==> src/rtl/ascii_result_tx.sv <==
// ascii_result_tx: sends a latched three-digit BCD result as ASCII text, with leading zeros suppressed and CR LF appended, over a UART 8N1 line
module ascii_result_tx #(
    parameter int CLKS_PER_BIT = 10416
) (
    input  logic       clk,
    input  logic       rst,
    input  logic       start,
    input  logic [3:0] yc,
    input  logic [3:0] yd,
    input  logic [3:0] yu,
    output logic       tx,
    output logic       busy,
    output logic       done
);
    localparam int            BW       = $clog2(CLKS_PER_BIT);
    localparam logic [BW-1:0] BAUD_MAX = BW'(CLKS_PER_BIT - 1);

    typedef enum logic [2:0] {IDLE, LOAD, START_BIT, DATA, STOP_BIT} state_t;

    state_t        r_state, w_state_next;
    logic [BW-1:0] r_baud, w_baud_next;
    logic [2:0]    r_bit, w_bit_next;
    logic [2:0]    r_idx, w_idx_next;
    logic [2:0]    r_len, w_len;
    logic [3:0]    r_yc, r_yd, r_yu;
    logic [7:0]    r_chars [8];
    logic [7:0]    w_chars [8];
    logic [7:0]    w_hc, w_tc, w_uc;
    logic          r_tx, r_busy, r_done;
    logic          w_tx_next, w_done_next, w_baud_end;

    function automatic logic [7:0] to_ascii(input logic [3:0] d);
        return (d <= 4'd9) ? {4'h3, d} : 8'h3F;
    endfunction

    assign tx   = r_tx;
    assign busy = r_busy;
    assign done = r_done;

    // character list from the latched digits; a raw nonzero code (including 10-15) keeps the leading digit
    always_comb begin
        w_hc = to_ascii(r_yc);
        w_tc = to_ascii(r_yd);
        w_uc = to_ascii(r_yu);
        for (int i = 0; i < 8; i++) w_chars[i] = 8'h00;
        w_len = 3'd3;
        if (r_yc != 4'd0) begin
            w_chars[0] = w_hc;
            w_chars[1] = w_tc;
            w_chars[2] = w_uc;
            w_chars[3] = 8'h0D;
            w_chars[4] = 8'h0A;
            w_len      = 3'd5;
        end else if (r_yd != 4'd0) begin
            w_chars[0] = w_tc;
            w_chars[1] = w_uc;
            w_chars[2] = 8'h0D;
            w_chars[3] = 8'h0A;
            w_len      = 3'd4;
        end else begin
            w_chars[0] = w_uc;
            w_chars[1] = 8'h0D;
            w_chars[2] = 8'h0A;
        end
    end

    // next state, counters and the value tx takes after the edge (tx is registered from the next state)
    always_comb begin
        w_state_next = r_state;
        w_baud_next  = r_baud;
        w_bit_next   = r_bit;
        w_idx_next   = r_idx;
        w_done_next  = 1'b0;
        w_baud_end   = (r_baud == BAUD_MAX);
        case (r_state)
            IDLE: begin
                if (start) w_state_next = LOAD;
            end
            LOAD: begin
                w_state_next = START_BIT;
                w_idx_next   = 3'd0;
                w_baud_next  = '0;
            end
            START_BIT: begin
                w_baud_next = w_baud_end ? '0 : r_baud + 1'b1;
                if (w_baud_end) begin
                    w_state_next = DATA;
                    w_bit_next   = 3'd0;
                end
            end
            DATA: begin
                w_baud_next = w_baud_end ? '0 : r_baud + 1'b1;
                if (w_baud_end) begin
                    if (r_bit == 3'd7) w_state_next = STOP_BIT;
                    else               w_bit_next   = r_bit + 3'd1;
                end
            end
            STOP_BIT: begin
                w_baud_next = w_baud_end ? '0 : r_baud + 1'b1;
                if (w_baud_end) begin
                    if (r_idx == r_len - 3'd1) begin
                        w_state_next = IDLE;
                        w_done_next  = 1'b1;
                    end else begin
                        w_idx_next   = r_idx + 3'd1;
                        w_state_next = START_BIT;
                    end
                end
            end
            default: w_state_next = IDLE;
        endcase
        w_tx_next = (w_state_next == START_BIT) ? 1'b0 :
                    (w_state_next == DATA)      ? r_chars[w_idx_next][w_bit_next] : 1'b1;
    end

    // state, counters and registered line outputs; reset abandons any message in flight
    always_ff @(posedge clk) begin
        if (rst) begin
            r_state <= IDLE;
            r_baud  <= '0;
            r_bit   <= 3'd0;
            r_idx   <= 3'd0;
            r_tx    <= 1'b1;
            r_busy  <= 1'b0;
            r_done  <= 1'b0;
        end else begin
            r_state <= w_state_next;
            r_baud  <= w_baud_next;
            r_bit   <= w_bit_next;
            r_idx   <= w_idx_next;
            r_tx    <= w_tx_next;
            r_busy  <= (w_state_next != IDLE);
            r_done  <= w_done_next;
        end
    end

    // digits are latched only on an accepted start; the character list is frozen in LOAD
    always_ff @(posedge clk) begin
        if (rst) begin
            r_yc  <= 4'd0;
            r_yd  <= 4'd0;
            r_yu  <= 4'd0;
            r_len <= 3'd0;
            for (int i = 0; i < 8; i++) r_chars[i] <= 8'h00;
        end else begin
            if (r_state == IDLE && start) begin
                r_yc <= yc;
                r_yd <= yd;
                r_yu <= yu;
            end
            if (r_state == LOAD) begin
                r_chars <= w_chars;
                r_len   <= w_len;
            end
        end
    end
endmodule

==> config.mk <==
export PLATFORM = ihp-sg13g2
export DESIGN_NAME = ascii_result_tx
export DESIGN_NICKNAME = d
export VERILOG_FILES = /design/src/rtl/ascii_result_tx.sv
export SDC_FILE = /design/constraint.sdc
export NUM_CORES = 1
export LEC_CHECK = 0
export BUFFER_PORTS_ARGS = -buffer_cell sg13g2_buf_2
export CAP_MARGIN = 30
export CORE_UTILIZATION = 43
export CTS_CLUSTER_SIZE = 7
export DETAILED_ROUTE_END_ITERATION = 12
export SKIP_LAST_GASP = 1
export SYNTH_ARGS = -nofsm -noshare
export SYNTH_HDL_FRONTEND = slang
export SYNTH_SLANG_ARGS = --single-unit
==> constraint.sdc <==
create_clock -name clk -period 3.4 [get_ports clk]
set_clock_uncertainty 0.05 [all_clocks]
set_input_delay 0.68 -clock clk [delete_from_list [all_inputs] [get_ports clk]]
set_output_delay 0.68 -clock clk [all_outputs]
set_load 0.03 [all_outputs]
==> results of run 1 <==
-- cells by family (layout without fill, tap and decap cells) --
kind of cell | after synthesis | after routing | share of synthesized area
DFF | 56 | 56 | 0.456
xor gates and xnor gates | 11 | 11 | 0.0265
muxes | 7 | 7 | 0.0211
buffers and inverters | 37 | 61 | 0.0486
and+or+nand+nor | 197 | 197 | 0.288
AOI/OAI and AO/OA | 97 | 97 | 0.159
other | 1 | 56 | 0.00121
-- path summary, 6_finish.rpt --
check	startpoint	endpoint	slack [ns]	cells past startpoint
setup reg to reg	r_baud[2]$_SDFFE_PP0P_	tx$_SDFF_PP1_	1.50	9
hold / removal	r_chars[42]$_SDFFE_PP0P_	r_chars[42]$_SDFFE_PP0P_	0.26	2
setup / recovery	r_baud[2]$_SDFFE_PP0P_	tx$_SDFF_PP1_	1.50	9
hold reg to reg	r_chars[42]$_SDFFE_PP0P_	r_chars[42]$_SDFFE_PP0P_	0.26	2
-- layout by cell type (no fill, tap or decap), drive strengths merged, types with 7 or more instances in the layout --
cell type and n:
nor4 8, mux2 7, a221oi 9, inv 15, o21ai 24, nor2b 9, dfrbpq 56, nor2 51
and2 10, nand2 52, or2 9, nor3 14, nand4 7, a21oi 56, buf 46, nand3 14
tiehi 56
-- final cells by class --
cell class	instances	share of cell area
tie cells	56	0.0613
multi-input cells	312	0.448
clock buffers	9	0.0197
inverters	15	0.0123
repair buffers	37	0.0451
flip-flops and latches	56	0.413
-- worst min-delay path: cells and delay by family, from the launching register on --
kind / cells / cell delay (ns)
flops: 1 / 0.19
compound gates: 1 / 0.05
simple gates: 1 / 0.04
-- report_power, final --
group          internal [mW]  switching [mW]
clock network         0.0978           0.139
registers              0.931          0.0174
logic                 0.0491          0.0948
-- sequential cells by signal (all words and copies together) (netlist names) --
name     flops
r_chars     16
r_baud      14
r_yc         4
r_yd         4
r_yu         4
r_bit        3
r_idx        3
r_state      3
r_len        2
busy         1
done         1
tx           1
-- layer usage --
layer   vias to the layer above  GRT usage  wire, um  share of wire
Metal1                     1557          -         -              -
Metal2                     1300      0.155      5280           0.52
Metal3                       56     0.0980      4630           0.45
Metal4                        0          0       323          0.032
Metal5                        -          0         0              0
-- through the flow --
step                 util  power, mW  setup WS [ns]  hold WS (ns)
floorplan               -       1.06           1.74         0.223
global placement    0.488       1.10           1.60         0.243
detailed placement  0.488       1.10           1.55         0.245
CTS                 0.498       1.34           1.53         0.260
global route        0.498       1.39           1.37         0.284
finish              0.498       1.33           1.50         0.260
==> qor.yml, run 1 <==
finalCritPeriodShare: 0.558
cts-root-buf: "buf_4"
slowest_stage: "and4_1"
hp-class: "flip-flop to flip-flop"
antenna_cells: 0
crit_family: "simple AND/OR/NAND/NOR gates"
die_area_um2: 23500
place_area_um2: 6500
period_needed_ns: 1.90
post_cts_resized: 0
design.core.area_um2: 13300
nets: 502
cts_tree: "done"
hold_viol: 0
critical_path.endpoint_type: "flip-flop"
seq_area_um2: 2740
fin_tns_setup_ns: 0
avgSynthCellArea_um2: 14.8
critPathArrivalTime_ns: 1.98
setup-violations-final: 0
routedWlPerCell_um: 21.1
synth_common_cells: "a21oi_1 (56), dfrbpq_1 (56), nand2_1 (52)"
critPathKind: "flip-flop to flip-flop"
slew_viol_final: 0
ir_drop_uv: 3000
stdcell_area_um2: 6640
cts_setup_buffers: 0
synth_ff_type: "dfrbpq_1"
insertion_delay_ns: 0.24
critPathMaxStageDelay_ns: 0.27
cts_hold_buf: 0
worst_pin_slew_ns: 0.566
cp-start-kind: "flip-flop"
n_fill_cell: 833
grt_remaining_overflow: 0
vias_per_cell: 6.01
multi_input_area_um2: 2970
cap_violations: 0
yosys.area.top_type_share: 0.456
grt_max_degree: 9
syn_inst: 406
rsz0062_at_grt: "no"
io_pins: 18
ys_warn_count: 1
cp_data_required_time_ns: 3.48
ys_ff_latch: 56
num_vias: 2913
fmax_mhz: 527
core.rowCount: 30
cts_buffers: 9
hpwl_um: 8010
fin_cells: 485
crit_chain: "and4_1 > and4_1 > and3_1 > a221oi_1 > nor2_2 > mux2_1 > mux2_1 > a22oi_1 > o21ai_1"
antenna_left: 0
start_util: 0.451
clockBufferDepth: 2
seq_area_frac_synth: 0.456
path_clk_slew_ns: 0.05
drtIter0Drc: 155
final_layout_size_suffix_gt1_frac: 0.0598
crit_fanout: 7
numClockSinks: 56
first_global_vias: 2863
drv_fanout: 0
gp_congestion: 0.485
yosys.area.top_type: "dfrbpq_1"
synthesis.area_um2: 6020
dp_cells: 476
tap_cells: 0
power.density_nw_per_um2: 200
cp.buffers_inverters: 0
synth_top_cells_by_area: "dfrbpq_1 (46%), a21oi_1 (8.4%), nand2_1 (6.3%), nor2_1 (6.0%), o21ai_1 (3.6%)"
remaining_drc_errors: 0
leakagePower_nw: 429
areaGrowthSynthToFinish_pct: 10.3
portBuffers: 17
slew-limit-headroom: 0.774
grt_antenna_before_repair: 0
status: "complete, no violations"
synth_cell_types: 32
die_x_um: 153
dieHeight_um: 153
grtUsageTotal: 0.0615
drt_wl_total_um: 10200
grt_first_pass_wirelength_um: 16900
htreeDepth: 3
drt_pass1_iterations: 4
Note: power is estimated with default switching activity, not from simulation.
==> run 2: changes to the inputs <==
clock period = 1.9 ns   (was 3.4 ns; I/O delays follow)
==> run 2 against run 1 <==
  * Setup slack got worse by 1.4 ns
  * Critical path depth increased by 1
  * Via count increased by 2.2%
  * Flip-flop and latch count unchanged
  * Total power increased by 79%
  * Wire length increased by 5.9%
  * Non-clock buffer count increased by 16
  * Final area increased by 2.2%
  * Register-to-register slack got worse by 1.4 ns
  * Count of clock-buffer cells in the layout unchanged
  * Sequential share of layout area decreased by 0.90 points
  * Global-route usage increased by 0.41 points
==> qor.yml, run 2 (same netlist as run 1, synthesis figures left out) <==
num_vias: 2978
multi_input_area_um2: 2980
fin_ws_ns: 0.0774
grt_first_pass_wirelength_um: 18100
min_path_cells: 2
critPathArrivalTime_ns: 1.88
cts_tree: "done"
cts-root-buf: "buf_4"
cp-start-kind: "flip-flop"
power.density_nw_per_um2: 352
timing.hold.ws_ns: 0.260
io_pins: 18
grt_remaining_overflow: 0
seq_area_um2: 2740
slew_viol_final: 0
hold_viol: 0
numClockSinks: 56
design.core.area_um2: 13300
slew-limit-headroom: 0.837
dp_cells: 484
top_register: "r_chars"
crit_chain: "and4_1 > and4_2 > nand3_1 > nor4_2 > buf_2 > nor2_2 > mux2_1 > mux2_1 > a22oi_1 > o21ai_1"
finalPower_mw: 2.39
crit_family: "simple AND/OR/NAND/NOR gates"
cp_data_required_time_ns: 1.96
path_common_cell: "mux2_1"
crit_fanout: 7
tap_cells: 0
portBuffers: 17
period_needed_ns: 1.82
critPathKind: "flip-flop to flip-flop"
r2r_setup_slack_ns: 0.08
dieHeight_um: 153
antenna_cells: 0
reg2regPathDepth: 10
areaGrowthSynthToFinish_pct: 12.7
htreeDepth: 3
routedWlPerCell_um: 21.6
die_x_um: 153
r2r_start: "r_baud[2]$_SDFFE_PP0P_"
critical_path.endpoint_type: "flip-flop"
whs_endpoint: "r_bit[0]$_SDFF_PP0_"
die_area_um2: 23500
hp-class: "primary input to flip-flop"
gp_congestion: 0.481
fmax_mhz: 549
regToRegEndpoint: "tx$_SDFF_PP1_"
final_layout_size_suffix_gt1_frac: 0.0739
mostFrequentLayoutCells: "dfrbpq_1 (56), tiehi (56), a21oi_1 (55)"
fin_tns_setup_ns: 0
first_global_vias: 3053
status: "complete, no violations"
fin_cells: 501
n_fill_cell: 810
reg_top3: "r_chars (16), r_baud (14)"
drtIter0Drc: 137
drv_fanout: 0
setup-violations-final: 0
critPathMaxStageDelay_ns: 0.24
pre_cts_slack_ns: 0.0187
finalCritPeriodShare: 0.959
start_util: 0.451
insertion_delay_ns: 0.23
cts_hold_buf: 0
largest_reg_flops: 16
drt_wl_total_um: 10800
place_area_um2: 6560
rsz0062_at_grt: "no"
slowest_stage: "and4_2"
cts_buffers: 9
core.rowCount: 30
stdcell_area_um2: 6780
leakagePower_nw: 425
hpwl_um: 8510
drt_pass1_iterations: 4
worst_pin_slew_ns: 0.409
grt_antenna_before_repair: 0
cap_violations: 0
antenna_left: 0
ir_drop_uv: 10200
nets: 518
path_clk_slew_ns: 0.06
remaining_drc_errors: 0
clockBufferDepth: 2
grt_max_degree: 9
grtUsageTotal: 0.0655
vias_per_cell: 5.94
cp.buffers_inverters: 1
holdCritStartpoint: "rst"
final_util: 0.509
-- run 2: power by group --
| part | total, mW | switching [mW] | internal (mW) |
|---|---|---|---|
| registers | 1.70 | 0.0324 | 1.67 |
| logic | 0.266 | 0.173 | 0.0931 |
| clock network | 0.421 | 0.246 | 0.175 |
| total | 2.39 | 0.451 | 1.93 |
-- run 2: final cells by class --
cell class | instances | area share
tie cells | 56 | 0.0599
repair buffers | 53 | 0.0645
clock buffers | 9 | 0.0193
flip-flops and latches | 56 | 0.404
multi-input cells | 312 | 0.440
inverters | 15 | 0.0120
-- run 2: per-layer routing --
layer / share of wire / wire (um) / track usage
Metal5: 0.0038 / 41 / 0
Metal4: 0.042 / 452 / 0
Metal3: 0.44 / 4780 / 0.103
Metal2: 0.51 / 5560 / 0.166
-- run 2: how the worst max path moves through the flow --
stage	depth (start not counted)	start	slack (ns)	end
floorplan	10	r_baud[2]$_SDFFE_PP0P_	0.24	tx$_SDFF_PP1_
global placement	9	r_baud[2]$_SDFFE_PP0P_	0.11	tx$_SDFF_PP1_
detailed placement	9	r_baud[2]$_SDFFE_PP0P_	0.02	tx$_SDFF_PP1_
CTS	9	r_baud[2]$_SDFFE_PP0P_	0.003	tx$_SDFF_PP1_
global route	10	r_baud[2]$_SDFFE_PP0P_	0.003	tx$_SDFF_PP1_
finish	10	r_baud[2]$_SDFFE_PP0P_	0.08	tx$_SDFF_PP1_
-- run 2: repair_timing --
action,4_1_cts,5_1_grt
setup buffers,0,8
gates resized for setup,0,4
setup endpoints to repair,0,1
